==> src/rtl/ram_ctrl_pkg.sv <==
// ram_ctrl_pkg: shared state type, client ids, default sizes and one-hot decode for the RAM access arbiter
package ram_ctrl_pkg;
  typedef enum logic {INIT, RUN} state_t;
  localparam logic CLI_A = 1'b0;
  localparam logic CLI_B = 1'b1;
  localparam int DW_DEF = 2;
  localparam int AW_DEF = 2;
  localparam int MAX_WORDS = 256;
  function automatic logic [MAX_WORDS-1:0] onehot(input logic [7:0] idx);
    return {{(MAX_WORDS-1){1'b0}}, 1'b1} << idx;
  endfunction
endpackage

==> src/rtl/rr_arbiter2.sv <==
// rr_arbiter2: two-way round-robin grant for the shared RAM write port
//   clk, reset (async, active low), req_a/req_b write requests -> gnt_a/gnt_b
//   prio names the client that wins the next contended cycle; it moves to the loser after every grant
module rr_arbiter2
  import ram_ctrl_pkg::*;
(
  input  logic clk,
  input  logic reset,
  input  logic req_a,
  input  logic req_b,
  output logic gnt_a,
  output logic gnt_b
);
  logic prio;
  always_comb begin
    gnt_a = req_a & (~req_b | (prio == CLI_A));
    gnt_b = req_b & (~req_a | (prio == CLI_B));
  end
  always_ff @(posedge clk or negedge reset)
    if (!reset) prio <= CLI_A;
    else if (gnt_a | gnt_b) prio <= gnt_a ? CLI_B : CLI_A;
endmodule

==> src/rtl/ram_access_arbiter.sv <==
// ram_access_arbiter: clears a WORDS x DW register-file RAM after reset, then shares it between clients A and B
//   clk, reset (async, active low)
//   a_*/b_*: req, we, addr, wdata in; gnt (combinational), rvalid/rdata (registered, 1-cycle latency) out
//   ram_write_data/ram_write_select: shared write port (one-hot or zero select)
//   ram_read_select_1/2 + ram_read_data_1/2: dedicated read ports for A and B
//   init_done: high once every word has been cleared
//   RAM_WRITE_BYPASS_EN: a read granted with a same-address write returns the new data
module ram_access_arbiter
  import ram_ctrl_pkg::*;
#(
  parameter  int DW = DW_DEF,
  parameter  int AW = AW_DEF,
  localparam int WORDS = 2**AW
) (
  input  logic             clk,
  input  logic             reset,
  input  logic             a_req,
  input  logic             a_we,
  input  logic [AW-1:0]    a_addr,
  input  logic [DW-1:0]    a_wdata,
  output logic             a_gnt,
  output logic             a_rvalid,
  output logic [DW-1:0]    a_rdata,
  input  logic             b_req,
  input  logic             b_we,
  input  logic [AW-1:0]    b_addr,
  input  logic [DW-1:0]    b_wdata,
  output logic             b_gnt,
  output logic             b_rvalid,
  output logic [DW-1:0]    b_rdata,
  output logic [DW-1:0]    ram_write_data,
  output logic [WORDS-1:0] ram_write_select,
  output logic [WORDS-1:0] ram_read_select_1,
  output logic [WORDS-1:0] ram_read_select_2,
  input  logic [DW-1:0]    ram_read_data_1,
  input  logic [DW-1:0]    ram_read_data_2,
  output logic             init_done
);
  state_t state, state_nx;
  logic [AW-1:0] init_cnt;
  logic run, a_rd, b_rd, a_wg, b_wg, wen;
  logic [AW-1:0] waddr;
  logic [DW-1:0] wdata, a_rdata_nx, b_rdata_nx;
  rr_arbiter2 u_arb (
    .clk   (clk),
    .reset (reset),
    .req_a (run & a_req & a_we),
    .req_b (run & b_req & b_we),
    .gnt_a (a_wg),
    .gnt_b (b_wg)
  );
  always_ff @(posedge clk or negedge reset)
    if (!reset) begin
      state    <= INIT;
      init_cnt <= '0;
    end else begin
      state <= state_nx;
      if (state == INIT) init_cnt <= init_cnt + AW'(1);
    end
  // the INIT select is gated by reset so nothing is written while reset is held
  always_comb begin
    state_nx          = (state == INIT && &init_cnt) ? RUN : state;
    run               = state == RUN;
    a_rd              = run & a_req & ~a_we;
    b_rd              = run & b_req & ~b_we;
    a_gnt             = a_rd | a_wg;
    b_gnt             = b_rd | b_wg;
    wen               = a_wg | b_wg;
    waddr             = a_wg ? a_addr : b_addr;
    wdata             = a_wg ? a_wdata : b_wdata;
    ram_write_select  = run ? (wen ? WORDS'(onehot(8'(waddr))) : '0)
                            : (reset ? WORDS'(onehot(8'(init_cnt))) : '0);
    ram_write_data    = (run & wen) ? wdata : '0;
    ram_read_select_1 = a_rd ? WORDS'(onehot(8'(a_addr))) : '0;
    ram_read_select_2 = b_rd ? WORDS'(onehot(8'(b_addr))) : '0;
    init_done         = run;
  end
`ifdef RAM_WRITE_BYPASS_EN
  assign a_rdata_nx = (wen && waddr == a_addr) ? wdata : ram_read_data_1;
  assign b_rdata_nx = (wen && waddr == b_addr) ? wdata : ram_read_data_2;
`else
  assign a_rdata_nx = ram_read_data_1;
  assign b_rdata_nx = ram_read_data_2;
`endif
  always_ff @(posedge clk or negedge reset)
    if (!reset) begin
      a_rvalid <= 1'b0;
      b_rvalid <= 1'b0;
      a_rdata  <= '0;
      b_rdata  <= '0;
    end else begin
      a_rvalid <= a_rd;
      b_rvalid <= b_rd;
      if (a_rd) a_rdata <= a_rdata_nx;
      if (b_rd) b_rdata <= b_rdata_nx;
    end
endmodule

==> config.mk <==
export PLATFORM = asap7
export DESIGN_NAME = ram_access_arbiter
export DESIGN_NICKNAME = d
export VERILOG_FILES = /design/src/rtl/ram_ctrl_pkg.sv /design/src/rtl/rr_arbiter2.sv /design/src/rtl/ram_access_arbiter.sv
export SDC_FILE = /design/constraint.sdc
export NUM_CORES = 1
export LEC_CHECK = 0
export BUFFER_PORTS_ARGS = -buffer_cell BUFx2_ASAP7_75t_R
export CAP_MARGIN = 10
export CORE_UTILIZATION = 50
export CORNER = BC
export DETAILED_ROUTE_END_ITERATION = 10
export PLACE_DENSITY = 0.88
export SLEW_MARGIN = 10
export SYNTH_ARGS = -nofsm -noshare
export SYNTH_HDL_FRONTEND = slang
export SYNTH_SLANG_ARGS = --single-unit
==> constraint.sdc <==
# times in ps, capacitances in fF
create_clock -name clk -period 480 [get_ports clk]
set_input_delay 144 -clock clk [delete_from_list [all_inputs] [get_ports clk]]
set_output_delay 144 -clock clk [all_outputs]
set_load 10 [all_outputs]
==> asap7_excerpts/config.mk <==
# Some lines of asap7/config.mk
# A value set with ?= is a default, which the design's own settings replace.
export DONT_USE_CELLS          = *x1p*_ASAP7* *xp*_ASAP7*
export DONT_USE_CELLS          += SDF* ICG*
export IO_PLACER_H             ?= M4
export IO_PLACER_V             ?= M5
export PLACE_DENSITY ?= 0.60
export MIN_ROUTING_LAYER       ?= M2
export MIN_CLK_ROUTING_LAYER   ?= M4
export MAX_ROUTING_LAYER       ?= M7
==> asap7_excerpts/tech.lef <==
# Some lines of asap7/lef/asap7_tech_1x_201209.lef
LAYER M1
  TYPE ROUTING ;
  DIRECTION VERTICAL ;
  PITCH 0.036 ;
  WIDTH 0.018 ;
END M1
LAYER M2
  TYPE ROUTING ;
  DIRECTION HORIZONTAL ;
  WIDTH 0.018 ;
  PITCH 0.045 0.036 ;
END M2
LAYER M3
  TYPE ROUTING ;
  DIRECTION VERTICAL ;
  PITCH 0.036 ;
  WIDTH 0.018 ;
END M3
LAYER M4
  TYPE ROUTING ;
  DIRECTION HORIZONTAL ;
  PITCH 0.048 ;
  WIDTH 0.024 ;
END M4
LAYER M5
  TYPE ROUTING ;
  DIRECTION VERTICAL ;
  PITCH 0.048 ;
  WIDTH 0.024 ;
END M5
LAYER M6
  TYPE ROUTING ;
  DIRECTION HORIZONTAL ;
  PITCH 0.064 ;
  WIDTH 0.032 ;
END M6
LAYER M7
  TYPE ROUTING ;
  DIRECTION VERTICAL ;
  PITCH 0.064 ;
  WIDTH 0.032 ;
  TYPE ROUTING ;
  DIRECTION VERTICAL ;
END M7
# Some lines of asap7/lef/asap7sc7p5t_28_R_1x_220121a.lef
SITE asap7sc7p5t
  CLASS CORE ;
  SIZE 0.054 BY 0.270 ;
END asap7sc7p5t
==> asap7_excerpts/setRC.tcl <==
# Some lines of asap7/setRC.tcl
# Resistance in kohm and capacitance in fF, per um of wire. Final timing uses extracted values instead.
set_layer_rc -layer M2 -resistance 4.62311E-02 -capacitance 1.84542E-01
set_layer_rc -layer M3 -resistance 3.63251E-02 -capacitance 1.53955E-01
set_layer_rc -layer M4 -resistance 2.03083E-02 -capacitance 1.89434E-01
set_layer_rc -layer M5 -resistance 1.93005E-02 -capacitance 1.71593E-01
set_layer_rc -layer M6 -resistance 1.18619E-02 -capacitance 1.76146E-01
set_layer_rc -layer M7 -resistance 1.25311E-02 -capacitance 1.47030E-01
set_wire_rc -signal -resistance 3.23151E-02 -capacitance 1.73323E-01
set_wire_rc -clock -resistance 5.13971E-02 -capacitance 1.44549E-01
==> asap7_excerpts/cells.lib <==
/* An excerpt, not the whole library; the values are those that the flow read. It holds, for a
   selection of cell families, the type with the most instances after synthesis of the first run.
   Some cells of the worst setup path after synthesis of the first run are included. Some of that
   path's arcs have their delay table, with only the index points near the path's slews and loads.
   Where several tables fit an arc's edges, the slowest sets its delay; tables that set no delay on
   this path are left out. Units and nominal conditions, the same in each file, are given once.
   Other cells, attributes and tables are omitted. */
/* asap7/lib/NLDM/asap7sc7p5t_AO_RVT_FF_nldm_211120.lib.gz */
library (asap7sc7p5t_AO_RVT_FF_nldm_211120) {
  delay_model : table_lookup;
  capacitive_load_unit (1,ff);
  leakage_power_unit : "1pW";
  time_unit : "1ps";
  voltage_unit : "1V";
  nom_temperature : 0;
  nom_voltage : 0.77;
  operating_conditions (PVT_0P77V_0C) {
    process : 1;
    temperature : 0;
    voltage : 0.77;
  }
  lu_table_template (delay_template_7x7_x1) {
    variable_1 : input_net_transition;
    variable_2 : total_output_net_capacitance;
  }
  cell (AO211x2_ASAP7_75t_R) {
    area : 0.23328;
    pin (Y) {
      direction : output;
      function : "(A1 * A2) + (B) + (C)";
      timing () {
        related_pin : "A2";
        timing_sense : positive_unate;
        timing_type : combinational;
        cell_rise (delay_template_7x7_x1) {
          index_1 ("5, 10");
          index_2 ("1.44, 2.88, 5.76");
          values ( \
            "20.2648, 22.9895, 27.558", \
            "21.2066, 23.9385, 28.5103" \
          );
        }
      }
    }
    pin (A1) {
      direction : input;
      capacitance : 0.99904;
    }
    pin (A2) {
      direction : input;
      capacitance : 0.946684;
    }
    pin (B) {
      direction : input;
      capacitance : 0.903784;
    }
    pin (C) {
      direction : input;
      capacitance : 0.944065;
    }
  }
  cell (AO21x1_ASAP7_75t_R) {
    area : 0.08748;
    leakage_power () {
      value : 82.0151;
    }
    pin (Y) {
      direction : output;
      function : "(A1 * A2) + (B)";
    }
    pin (A1) {
      direction : input;
      capacitance : 0.620008;
    }
    pin (A2) {
      direction : input;
      capacitance : 0.634173;
    }
    pin (B) {
      direction : input;
      capacitance : 0.634463;
    }
  }
  cell (AO32x1_ASAP7_75t_R) {
    area : 0.11664;
    pin (Y) {
      direction : output;
      function : "(A1 * A2 * A3) + (B1 * B2)";
      timing () {
        related_pin : "A3";
        timing_sense : positive_unate;
        timing_type : combinational;
        when : "(A1 * A2 * B1 * !B2)";
        cell_fall (delay_template_7x7_x1) {
          index_1 ("10, 20");
          index_2 ("5.76, 11.52, 23.04");
          values ( \
            "36.8245, 50.4345, 77.1681", \
            "39.2396, 52.8307, 79.5636" \
          );
        }
      }
    }
    pin (A1) {
      direction : input;
      capacitance : 0.555933;
    }
    pin (A2) {
      direction : input;
      capacitance : 0.469737;
    }
    pin (A3) {
      direction : input;
      capacitance : 0.517448;
    }
    pin (B1) {
      direction : input;
      capacitance : 0.485909;
    }
    pin (B2) {
      direction : input;
      capacitance : 0.443089;
    }
  }
  cell (AOI22x1_ASAP7_75t_R) {
    area : 0.1458;
    pin (Y) {
      direction : output;
      function : "(!A1 * !B1) + (!A1 * !B2) + (!A2 * !B1) + (!A2 * !B2)";
      timing () {
        related_pin : "A2";
        timing_sense : negative_unate;
        timing_type : combinational;
        when : "(A1 * !B1 * B2)";
        cell_fall (delay_template_7x7_x1) {
          index_1 ("10, 20, 40");
          index_2 ("0.72, 1.44");
          values ( \
            "7.56298, 9.22589", \
            "9.32776, 11.55", \
            "11.581, 14.4542" \
          );
        }
      }
    }
    pin (A1) {
      direction : input;
      capacitance : 1.19891;
    }
    pin (A2) {
      direction : input;
      capacitance : 1.33496;
    }
    pin (B1) {
      direction : input;
      capacitance : 1.10319;
    }
    pin (B2) {
      direction : input;
      capacitance : 1.24856;
    }
  }
}
/* asap7/lib/NLDM/asap7sc7p5t_INVBUF_RVT_FF_nldm_220122.lib.gz */
library (asap7sc7p5t_INVBUF_RVT_FF_nldm_211120) {
  cell (INVx1_ASAP7_75t_R) {
    area : 0.04374;
    leakage_power () {
      value : 32.6162;
    }
    pin (Y) {
      direction : output;
      function : "!A";
    }
    pin (A) {
      direction : input;
      capacitance : 0.683716;
    }
  }
}
/* asap7/lib/NLDM/asap7sc7p5t_OA_RVT_FF_nldm_211120.lib.gz */
library (asap7sc7p5t_OA_RVT_FF_nldm_211120) {
  cell (OA21x2_ASAP7_75t_R) {
    area : 0.10206;
    leakage_power () {
      value : 118.393;
    }
    pin (Y) {
      direction : output;
      function : "(A1 * B) + (A2 * B)";
    }
    pin (A1) {
      direction : input;
      capacitance : 0.618357;
    }
    pin (A2) {
      direction : input;
      capacitance : 0.64849;
    }
    pin (B) {
      direction : input;
      capacitance : 0.636321;
    }
  }
}
/* asap7/lib/NLDM/asap7sc7p5t_SIMPLE_RVT_FF_nldm_211120.lib.gz */
library (asap7sc7p5t_SIMPLE_RVT_FF_nldm_250407) {
  lu_table_template (delay_template_7x7) {
    variable_1 : input_net_transition;
    variable_2 : total_output_net_capacitance;
  }
  cell (AND2x4_ASAP7_75t_R) {
    area : 0.1458;
    pin (Y) {
      direction : output;
      function : "(A * B)";
      timing () {
        related_pin : "A";
        timing_sense : positive_unate;
        timing_type : combinational;
        cell_rise (delay_template_7x7) {
          index_1 ("5, 10, 20");
          index_2 ("2.88, 5.76");
          values ( \
            "14.1591, 16.6576", \
            "15.1338, 17.6328", \
            "16.8354, 19.3491" \
          );
        }
      }
    }
    pin (A) {
      direction : input;
      capacitance : 1.12829;
    }
    pin (B) {
      direction : input;
      capacitance : 1.0873;
    }
  }
  cell (AND3x1_ASAP7_75t_R) {
    area : 0.08748;
    cell_leakage_power : 64.4823;
    leakage_power () {
      value : 64.4823;
    }
    pin (Y) {
      direction : output;
      function : "(A * B * C)";
    }
    pin (A) {
      direction : input;
      capacitance : 0.653322;
    }
    pin (B) {
      direction : input;
      capacitance : 0.612447;
    }
    pin (C) {
      direction : input;
      capacitance : 0.645417;
    }
  }
}
/* asap7/lib/NLDM/asap7sc7p5t_SEQ_RVT_FF_nldm_220123.lib */
library (asap7sc7p5t_SEQ_RVT_FF_nldm_220123) {
  cell (DFFASRHQNx1_ASAP7_75t_R) {
    area : 0.37908;
    leakage_power () {
      value : 190.671;
    }
    pin (QN) {
      direction : output;
      function : "IQN";
    }
    pin (CLK) {
      direction : input;
      capacitance : 0.503152;
    }
    pin (D) {
      direction : input;
      capacitance : 0.623429;
    }
    pin (RESETN) {
      direction : input;
      capacitance : 0.802909;
    }
    pin (SETN) {
      direction : input;
      capacitance : 1.16446;
    }
    ff (IQN,IQNN) {
      clear : "!SETN";
      clocked_on : "CLK";
      next_state : "!D";
      preset : "!RESETN";
    }
  }
}
# Word-level counts from Yosys, hierarchy flattened
# Index checks and enable logic that the tools add are counted.
[totals] ff_bits=10 inputBits=18 out_inout_bits=23 elab_cells=43
[op_classes] add_sub_neg=1 shifts=4 n_mux=9 n_bitwise=20 n_reduce_logical=2
[op_table] cell="two-way mux 4 bit" count=5
[op_table] cell="left shift 1 x 2 -> 4 bit (first input constant)" count=4
[op_table] cell="AND 1 bit" count=9
[op_table] cell="two-way mux 2 bit" count=3
[op_table] cell="inverter 1 bit" count=6
[op_table] cell="bitwise OR 1 bit" count=5
[op_table] cell="adder 2 x 1 -> 2 bit (second input constant)" count=1
[op_table] cell="AND reduction 2 bit" count=1
[op_table] cell="logical AND 1 bit" count=1
[op_table] cell="two-way mux 1 bit" count=1

# Depth between registers and ports, before layout
# Gate-level depths: netlist of the first run.
[logic_depth] depth_word=9 ltp_mapped=6

# Modules after synthesis
# From an unflattened synthesis of the first run, not the netlist that was laid out.
[hier_totals] cells_unflattened=85 area_unflattened_um2=10.643
[by_module_without_submodules] module="ram_access_arbiter" instances=1 cells_each=78 area_each_um2=9.667
[by_module_without_submodules] module="rr_arbiter2" instances=1 cells_each=7 area_each_um2=0.977

# Worst setup path after synthesis of the first run
# Ideal clock, no wire load.
[synth_path] path_type="in2out" start="input port b_req" end="output port ram_write_select[0]" arrival_ps=242.9 path_slack_ps=93.1 path_stages=4 n_path_buf=0 path_cell_list="AND2x4 > AO211x2 > AOI22x1 > AO32x1"
[synth_between] elab_chain_len=9 word_cells_on_any_way=11 classes_between="shift: 1; mux: 3; bitwise: 7"
[synth_lines] item="start, declared" line_no="ram_access_arbiter.sv:24" rtl="input logic b_req,"
[synth_lines] item="AND 1 bit (*) (2 in a row)" line_no="ram_access_arbiter.sv:48" rtl=".req_b (run & b_req & b_we),"
[synth_lines] item="inverter 1 bit" line_no="rr_arbiter2.sv:16" rtl="gnt_a = req_a & (~req_b | (prio == CLI_A));"
[synth_lines] item="bitwise OR 1 bit" line_no="rr_arbiter2.sv:16"
[synth_lines] item="AND 1 bit" line_no="rr_arbiter2.sv:16"
[synth_lines] item="two-way mux 2 bit" line_no="ram_access_arbiter.sv:69" rtl="waddr = a_wg ? a_addr : b_addr;"
[synth_lines] item="left shift 1 x 2 -> 4 bit" line_no="ram_ctrl_pkg.sv:10" rtl="return {{(MAX_WORDS-1){1'b0}}, 1'b1} << idx;"
[synth_lines] item="two-way mux 4 bit (*) (2 in a row)" line_no="ram_access_arbiter.sv:71" rtl="ram_write_select = run ? (wen ? WORDS'(onehot(8'(waddr))) : '0)"
[synth_lines] item="end, declared" line_no="ram_access_arbiter.sv:32" rtl="output logic [WORDS-1:0] ram_write_select,"
# Every way passes the cells marked *; elsewhere a longest branch is shown, timed or not.

# Worst setup path in the final report of the first run
[layout_path] start="input port b_we" end="output port ram_write_select[1]"
[layout_between] elab_chain_len=8 word_cells_on_any_way=10 classes_between="shift: 1; mux: 3; bitwise: 6"
[layout_lines] item="start, declared" line_no="ram_access_arbiter.sv:25" rtl="input logic b_we,"
[layout_lines] item="AND 1 bit (*)" line_no="ram_access_arbiter.sv:48"
[layout_lines] item="inverter 1 bit" line_no="rr_arbiter2.sv:16"
[layout_lines] item="bitwise OR 1 bit" line_no="rr_arbiter2.sv:16"
[layout_lines] item="AND 1 bit" line_no="rr_arbiter2.sv:16"
[layout_lines] item="two-way mux 2 bit" line_no="ram_access_arbiter.sv:69"
[layout_lines] item="left shift 1 x 2 -> 4 bit" line_no="ram_ctrl_pkg.sv:10"
[layout_lines] item="two-way mux 4 bit (*) (2 in a row)" line_no="ram_access_arbiter.sv:71"
# Marks and branches as above.

# Cells and area after synthesis of the first run, for the excerpt's cell types
[synth_cell_usage] cell="INVx1" count=17 total_area_um2=0.744
[synth_cell_usage] cell="AND3x1" count=12 total_area_um2=1.050
[synth_cell_usage] cell="DFFASRHQNx1" count=10 total_area_um2=3.791
[synth_cell_usage] cell="AO21x1" count=4 total_area_um2=0.350
[synth_cell_usage] cell="OA21x2" count=3 total_area_um2=0.306
[synth_cell_usage] cell="AOI22x1" count=2 total_area_um2=0.292
[synth_cell_usage] cell="AO211x2" count=1 total_area_um2=0.233
[synth_cell_usage] cell="AND2x4" count=1 total_area_um2=0.146
[synth_cell_usage] cell="AO32x1" count=1 total_area_um2=0.117
[synth_cell_usage] cell="types not in the excerpt (18)" count=34 total_area_um2=3.747
[synth_cell_usage] cell="total" count=85 total_area_um2=10.775

# Worst setup path after synthesis of the first run, arc by arc
# Ideal clock, no wire load.
[synth_path_start] path_type="in2out" port_arrival_ps=144.0
[synth_arcs] cell="AND2x4" arc="A -> Y" edges="rise -> rise" input_slew_ps=0.0 output_load_fF=2.63 cell_delay_ps=13.0
[synth_arcs] cell="AO211x2" arc="A2 -> Y" edges="rise -> rise" input_slew_ps=7.9 output_load_fF=4.88 cell_delay_ps=26.7
[synth_arcs] cell="AOI22x1" arc="A2 -> Y" edges="rise -> fall" input_slew_ps=19.5 output_load_fF=1.03 cell_delay_ps=10.2
[synth_arcs] cell="AO32x1" arc="A3 -> Y" edges="fall -> fall" input_slew_ps=19.0 output_load_fF=10.00 cell_delay_ps=49.0
[synth_path_end] arrival_ps=242.9 required_ps=336.0 path_slack_ps=93.1

==> impl_metrics.ini, run 1 <==
[run_status]
status = completed

[route]
vias_per_cell = 5.82
ant_nets = 0
drc = 0
totalWireLength_um = 235
wire_per_inst_um = 1.40
m2_length_um = 69
first_pass_iters = 2
dr_wl_m3_um = 111
wl_m4_um = 33
vias = 977
drt_iter0_markers = 26

[global_route]
grt-ovfl-total = 0
grt_start_max_net_pins = 14
track_usage_pct = 7.21
grt_pass1_vias = 959
grt_pass1_wl_um = 400

[sta]
timing.hold.ws_ps = 53.5
slew_headroom_pct = 74.5
fin_worst_skew_ps = 1.60
fin_crit_sh_pct = 86.9
min_period_ps = 417
setup_ws_ps = 63.0
finalHoldViolCount = 0
setup_viol = 0
tightest_slew_ps = 81.7
fmax_mhz = 2400
slew_viol_final = 0
tns_ps = 0
rsz0062_at_grt = false

[final_layout]
final_util_pct = 76.3
fin_nets = 155
nFillCells = 117
fin_area_um2 = 15.1
n_antenna_cell = 0
area_delta_synth_final_pct = 40.3
drive_gt1_share_pct = 50.0

[placement]
place_congestion = 0.500
portBuffers = 40
preCtsSetupSlack_ps = 63.6
dp_hpwl_um = 198
placed_area_um2 = 14.7

[min_path]
hp-class = register to register

[clock_tree]
hold_buffers = 0
numCtsBuffers = 3
cts_max_level = 1
cts_max_path_buffers = 2
clk_pin_slew_ps = 14
clk_latency_ps = 29
clock_sinks = 10
cts_setup_buffers = 0
tritoncts = done
clockRootBuffer = BUFx2
cts_resized = 0

[critical_path]
worst_r2r_endpoint = b_rdata[0]
cp-start-kind = input port
arrival_ps = 273
cp_max_fo = 6
reg2regPathDepth = 3
r2r_start = init_done
endpoint = ram_write_select[1]
crit_required_ps = 336
ff2ff_setup_slack_ps = 318
crit_type = input port to output pin
critPathLaunch = b_we
critPathCaptureType = output pin

[synth]
yosys.area_share.simple_pct = 28.0
synth_cell_types = 27
ys_warn_count = 1
ys_seq_elements = 10
synth_area_per_cell_um2 = 0.127
synth_compound_area_share_pct = 22.2
syn_inst = 85
synth_seq_area_share_pct = 35.2
synthAdderAreaFrac_pct = 0
synth_comb_area_leader = simple AND/OR/NAND/NOR gates
synth_area_um2 = 10.8
synth-xor-area-share_pct = 2.98

[floorplan]
dieArea_um2 = 44.1
die_y_um = 6.64
ios = 41
core_region_area_um2 = 19.8
start_util_pct = 54.3
die_w_um = 6.64
row_count = 16

[power_and_ir_drop]
ir_drop_uv = 2150
p_leak_uw = 0.00798
powerDensity_nw_per_um2 = 6480

[run]
cap_violations = 0
==> cell usage in the layout (no fill, tap or decap), types with 2 or more instances in the layout <==
cell type and instances:
NAND2x1 2, DFFASRHQNx1 10, XNOR2x2 2, AOI22x1 2
BUFx2 43, AO21x1 4, AO22x1 2, NOR2x1 3
AND2x2 7, INVx1 17, AND3x1 12, OA21x2 3
OR3x1 2, TIEHIx1 10, AO32x2 3, AND4x1 2
==> worst min-delay path by stage <==
stage | startpoint | to | slack, ps | depth (start not counted)
floorplan | a_rdata[0] | a_rdata[0] | 51 | 2
global placement | a_rdata[0] | a_rdata[0] | 52 | 2
detailed placement | a_rdata[0] | a_rdata[0] | 53 | 2
CTS | a_rdata[1] | a_rdata[1] | 54 | 2
global route | a_rdata[1] | a_rdata[1] | 55 | 2
finish | a_rdata[1] | a_rdata[1] | 54 | 2
==> synth_stat cells <==
library cell  instances  area share (%)
OR2x2                 1            0.81
NOR2x1                3             2.4
OR3x1                 2             1.6
DFFASRHQNx1          10              35
AND3x4                1             1.9
INVx6                 1             1.1
AO21x1                4             3.2
NAND2x1               2             1.6
AND2x4                1             1.4
AND3x1               12             9.7
AO32x1                1             1.1
INVx1                17             6.9
AOI211x1              1             1.6
TIEHIx1               1            0.41
AND2x2                7             5.7
AO22x1                2             2.4
BUFx6f                2             2.7
AOI22x1               2             2.7
OA211x2               1             1.1
AO22x2                1             1.4
AO211x2               1             2.2
INVx2                 1            0.54
AO32x2                3             3.7
OA21x2                3             2.8
XNOR2x2               2             3.0
OR3x2                 1            0.95
AND4x1                2             1.9
==> where the power goes <==
part           switching (uW)  total [uW]  internal [uW]
Combinational            27.4        41.8           14.4
Clock                    11.0        28.7           17.7
Sequential               1.32        27.5           26.2
Total                    39.7        98.0           58.2
==> kinds of logic (layout without fill, tap and decap cells) <==
kind of cell / Yosys count / count (layout)
other cells: 1 / 10
buf+inv: 21 / 63
flops: 10 / 10
simple gates: 32 / 32
compound gates: 19 / 19
xor+xnor: 2 / 2
==> layout make-up <==
cell class | count | area (um2) | area share [%]
inverters | 19 | 0.919 | 6.08
well taps | 32 | 0.933 | 6.17
flip-flops and latches | 10 | 3.79 | 25.1
repair buffers | 40 | 2.92 | 19.3
multi-input cells | 53 | 5.73 | 37.9
tie cells | 10 | 0.437 | 2.89
clock buffers | 4 | 0.394 | 2.60
==> metal layers <==
metal,global-route usage [%],share of wire (%)
M7,0,0
M6,0,0
M5,3.21,8.5
M4,4.61,14
M3,15.2,47
M2,12.4,29
==> stage by stage <==
step	power, uW	cells
floorplan	59.1	94
global placement	69.4	164
detailed placement	69.9	164
CTS	98.3	168
global route	101	168
finish	98.0	168
==> sequential cells by signal, summed over array words and instances, names as in the netlist <==
name and cells:
a_rvalid 1, init_done 1, b_rvalid 1, a_rdata 2, u_arb.prio 1, init_cnt 2, b_rdata 2
==> worst max-delay path, cell delays in order <==
cell and delay, ps:
BUFx2 14, AND2x4 16, AO211x2 27, AO22x1 22, AO32x2 21, BUFx2 26
No activity file was read; power rests on OpenSTA's default activity.
==> run 2, diff against run 1 <==
Settings changed: CORE_ASPECT_RATIO set to 1.2.
==> run 2 against run 1 <==
Wire length is 5.1% higher; die area is 0.15% higher; clock skew hardly changed; critical path depth stayed put; highest routed layer unchanged; flip-flop and latch count stayed put; power is 10% lower; critical endpoint unchanged.
==> impl_metrics.ini, run 2 (synthesis gave the netlist of run 1 again) <==
[final_layout]
final_common_cell = BUFx2
final_util_pct = 74.5
reg_top3 = a_rdata: 2 flops, b_rdata: 2 flops, init_cnt: 2 flops
drive_gt1_share_pct = 49.6
n_antenna_cell = 0
final_cell_mix = 43 x BUFx2, 17 x INVx1, 12 x AND3x1
fin_nets = 155
area_delta_synth_final_pct = 39.8

[critical_path]
crit_type = input port to output pin
cp_top_family = compound AO/OA/AOI/OAI gates
r2r_start = init_done
cp.buffers_inverters = 2
slowest_stage = AO211x2
crit_required_ps = 336
ff2ff_setup_slack_ps = 318
worst_r2r_endpoint = b_rdata[0]
critPathLaunch = b_we
crit_path_cell_trace = BUFx2, AND2x4, AO211x2, AO22x1, AO32x2, BUFx2
cp.depth = 6
endpoint = ram_write_select[1]
critPathCaptureType = output pin
cpPeakStageDelay_ps = 27
cp_max_fo = 6
cp_common_cell = BUFx2
reg2regPathDepth = 3
arrival_ps = 274
cp-start-kind = input port

[sta]
tns_ps = 0
fmax_mhz = 2390
setup_viol = 0
fin_crit_sh_pct = 87.1
timing.hold.ws_ps = 53.4
slew_viol_final = 0
tightest_slew_ps = 82.3
fin_worst_skew_ps = 1.61
finalHoldViolCount = 0
slew_headroom_pct = 74.3
min_period_ps = 418
rsz0062_at_grt = false

[power_and_ir_drop]
power_uw = 88.0
p_leak_uw = 0.00783
powerDensity_nw_per_um2 = 5840
ir_drop_uv = 1760

[global_route]
grt_pass1_wl_um = 396
grt-ovfl-total = 0
track_usage_pct = 7.20
grt_start_max_net_pins = 14
grt_pass1_vias = 1006

[run_status]
status = completed

[clock_tree]
cts_max_path_buffers = 2
clock_sinks = 10
cts_setup_buffers = 0
numCtsBuffers = 3
hold_buffers = 0
clk_pin_slew_ps = 14
clockRootBuffer = BUFx2
clk_latency_ps = 28
cts_resized = 0
tritoncts = done
cts_max_level = 1

[floorplan]
dieArea_um2 = 44.2
row_count = 18
start_util_pct = 53.3
core_region_area_um2 = 20.2
die_y_um = 7.08
ios = 41
die_w_um = 6.24

[min_path]
hp-class = register to register
hold_depth = 2

[route]
first_pass_iters = 2
drc = 0
drt_iter0_markers = 16
vias_per_cell = 5.87
ant_nets = 0
wire_per_inst_um = 1.44
vias = 1003
totalWireLength_um = 247

[placement]
dp_hpwl_um = 212
portBuffers = 40
place_congestion = 0.549

[run]
cap_violations = 0
==> run 2: changes by cell type in the layout (fill, tap and decap cells not counted) <==
| cell | delta |
|---|---|
| BUFx8 | -1 |
==> run 2: cell type report <==
| type | count | area [um2] |
|---|---|---|
| fill | 134 | 5.15 |
| inverter | 19 | 0.919 |
| multi-input combinational | 53 | 5.73 |
| tie | 10 | 0.437 |
| clock buffer | 3 | 0.219 |
| timing repair buffer | 40 | 2.92 |
| tap | 36 | 1.05 |
| sequential | 10 | 3.79 |
==> run 2: routing by layer <==
layer / GRT usage [%] / up-vias / wire [um]
M4: 4.29 / 27 / 31
M7: 0 / - / 0
M6: 0 / 0 / 0
M3: 15.1 / 80 / 129
M2: 12.3 / 518 / 66
M1: - / 378 / -
M5: 3.60 / 0 / 19
==> run 2: worst min path at each step <==
stage | from | to | slack (ps)
final | a_rdata[1] | a_rdata[1] | 53
after floorplan | a_rdata[0] | a_rdata[0] | 51
after global routing | a_rdata[0] | a_rdata[0] | 54
after CTS | a_rdata[0] | a_rdata[0] | 53
after detailed placement | a_rdata[0] | a_rdata[0] | 53
after global placement | a_rdata[0] | a_rdata[0] | 52
==> run 2: power by group <==
| group | switching, uW | total (uW) | internal (uW) |
|---|---|---|---|
| clock | 10.1 | 18.5 | 8.42 |
| sequential | 1.33 | 27.6 | 26.2 |
| combinational | 27.5 | 41.9 | 14.4 |
| total | 38.9 | 88.0 | 49.0 |
==> run 2: worst reg2reg max path, delay by kind of cell (launching register included) <==
| family | cells | stage delay [ps] |
|---|---|---|
| flip-flops | 1 | 75 |
| AND/OR/NAND/NOR | 1 | 44 |
| AO/OA/AOI/OAI | 1 | 16 |
| buffers and inverters | 1 | 14 |
==> run 2: through the flow <==
step / cells / area, um2 / setup slack (ps)
after floorplan: 94 / 11.2 / 93.1
after global placement: 168 / 14.8 / 65.1
after detailed placement: 168 / 14.8 / 62.8
after CTS: 171 / 15.1 / 62.7
after global routing: 171 / 15.1 / 59.2
final: 171 / 15.1 / 61.7
==> run 3, diff against run 2 <==
Settings changed: BUFFER_PORTS_ARGS -buffer_cell BUFx2_ASAP7_75t_R to -buffer_cell BUFx4_ASAP7_75t_R, CORE_UTILIZATION 50 to 52, CTS_BUF_LIST set to BUFx4_ASAP7_75t_R BUFx8_ASAP7_75t_R, PLACE_DENSITY 0.88 to 0.91.
==> run 3 against run 2 <==
Clock-buffer cell count unchanged; via count down 2.9%; clock skew down 1.1 ps; register-to-register slack about the same; wire length up 0.81%; fmax down 0.33%; first-iteration DRC count down 75%; flip-flop and latch count unchanged; sequential power about the same; combinational power up 11%; highest routed layer unchanged.
==> impl_metrics.ini, run 3 (synthesis gave the netlist of run 1 again) <==
[floorplan]
start_util_pct = 54.0
dieArea_um2 = 43.0
die_w_um = 6.16
ios = 41
core_region_area_um2 = 19.9
row_count = 18
die_y_um = 6.99

[critical_path]
r2r_start = init_done
critPathCaptureType = output pin
crit_required_ps = 336
arrival_ps = 276
crit_path_cell_trace = BUFx4, AND2x4, AO211x2, AO22x2, AO32x2, BUFx4
cpPeakStageDelay_ps = 26
cp-start-kind = input port
cp_max_fo = 6
critPathLaunch = b_we
worst_r2r_endpoint = b_rdata[1]
crit_type = input port to output pin
endpoint = ram_write_select[3]
ff2ff_setup_slack_ps = 317
reg2regPathDepth = 3
slowest_stage = AO32x2
cp_common_cell = BUFx4

[clock_tree]
clock_sinks = 10
hold_buffers = 0
cts_resized = 0
cts_max_path_buffers = 2
numCtsBuffers = 3
cts_setup_buffers = 0
cts_max_level = 1
clockRootBuffer = BUFx4
clk_pin_slew_ps = 11
clk_latency_ps = 35
tritoncts = done

[sta]
min_period_ps = 420
slew_headroom_pct = 73.7
setup_viol = 0
finalHoldViolCount = 0
tightest_slew_ps = 84.1
fin_crit_sh_pct = 87.4
fin_worst_skew_ps = 0.549
tns_ps = 0
slew_viol_final = 0
setup_ws_ps = 60.3
fmax_mhz = 2380
rsz0062_at_grt = false

[final_layout]
n_antenna_cell = 0
final_util_pct = 81.8
layout.cells.non_filler = 171
nFillCells = 112
final_common_cell = BUFx4
multiInputGateArea_um2 = 5.73
area_delta_synth_final_pct = 51.4
fin_nets = 155
reg_top3 = a_rdata: 2 flops, b_rdata: 2 flops, init_cnt: 2 flops
register_area_um2 = 3.79
drive_gt1_share_pct = 49.6
final_cell_mix = 43 x BUFx4, 17 x INVx1, 12 x AND3x1

[route]
ant_nets = 0
wire_per_inst_um = 1.46
totalWireLength_um = 249
drt_iter0_markers = 4
first_pass_iters = 2
drc = 0
vias = 974
vias_per_cell = 5.70

[placement]
preCtsSetupSlack_ps = 61.1
portBuffers = 40
placed_cells = 168
dp_hpwl_um = 211
place_congestion = 0.494

[global_route]
grt_pass1_wl_um = 413
grt-ovfl-total = 0
grt_start_max_net_pins = 14
track_usage_pct = 7.62
grt_pass1_vias = 1008

[power_and_ir_drop]
p_leak_uw = 0.00927
ir_drop_uv = 2780
powerDensity_nw_per_um2 = 6080

[min_path]
min_from = a_rdata[1]
hp-class = register to register

[run]
cap_violations = 0

[run_status]
status = completed
run 3: metal layers:
layer	GRT usage [%]	wire, um	vias to the layer above
M7	0	0	-
M1	-	-	378
M5	3.67	16	0
M2	12.4	71	496
M6	0	0	0
M3	17.1	134	70
M4	3.72	26	30
run 3: area by class of cell:
class,instances,area share (%)
Multi-Input combinational cell,53,35.1
Inverter,19,5.63
Sequential cell,10,23.2
Timing Repair Buffer,40,25.0
Tie cell,10,2.68
Clock buffer,3,1.88
Tap cell,36,6.43
run 3: report_power, final:
part           internal (uW)  switching, uW  total (uW)
registers               26.3           1.41        27.7
logic                   19.1           27.6        46.7
clock network           14.9           9.85        24.7
total                   60.3           38.8        99.1
run 3: worst max-delay path: cells and delay by family:
kind                   cells  cell delay, ps
AOI/OAI and AO/OA          3              71
buffers and inverters      2              43
and+or+nand+nor            1              15
run 3: worst min path at each step:
stage | end | slack, ps | depth (start not counted)
4_1_cts | a_rdata[1] | 53 | 2
5_1_grt | a_rdata[1] | 56 | 2
2_1_floorplan | a_rdata[0] | 51 | 2
3_5_place_dp | a_rdata[1] | 53 | 2
3_3_place_gp | a_rdata[0] | 52 | 2
6_report | a_rdata[1] | 54 | 2
run 3: stage by stage:
step	hold WS [ps]	power [uW]	area (um2)
finish	53.6	99.1	16.3
global route	56.3	102	16.3
global placement	52.4	74.3	16.0
floorplan	50.6	59.1	11.2
detailed placement	52.8	74.9	16.0
CTS	53.4	99.4	16.3
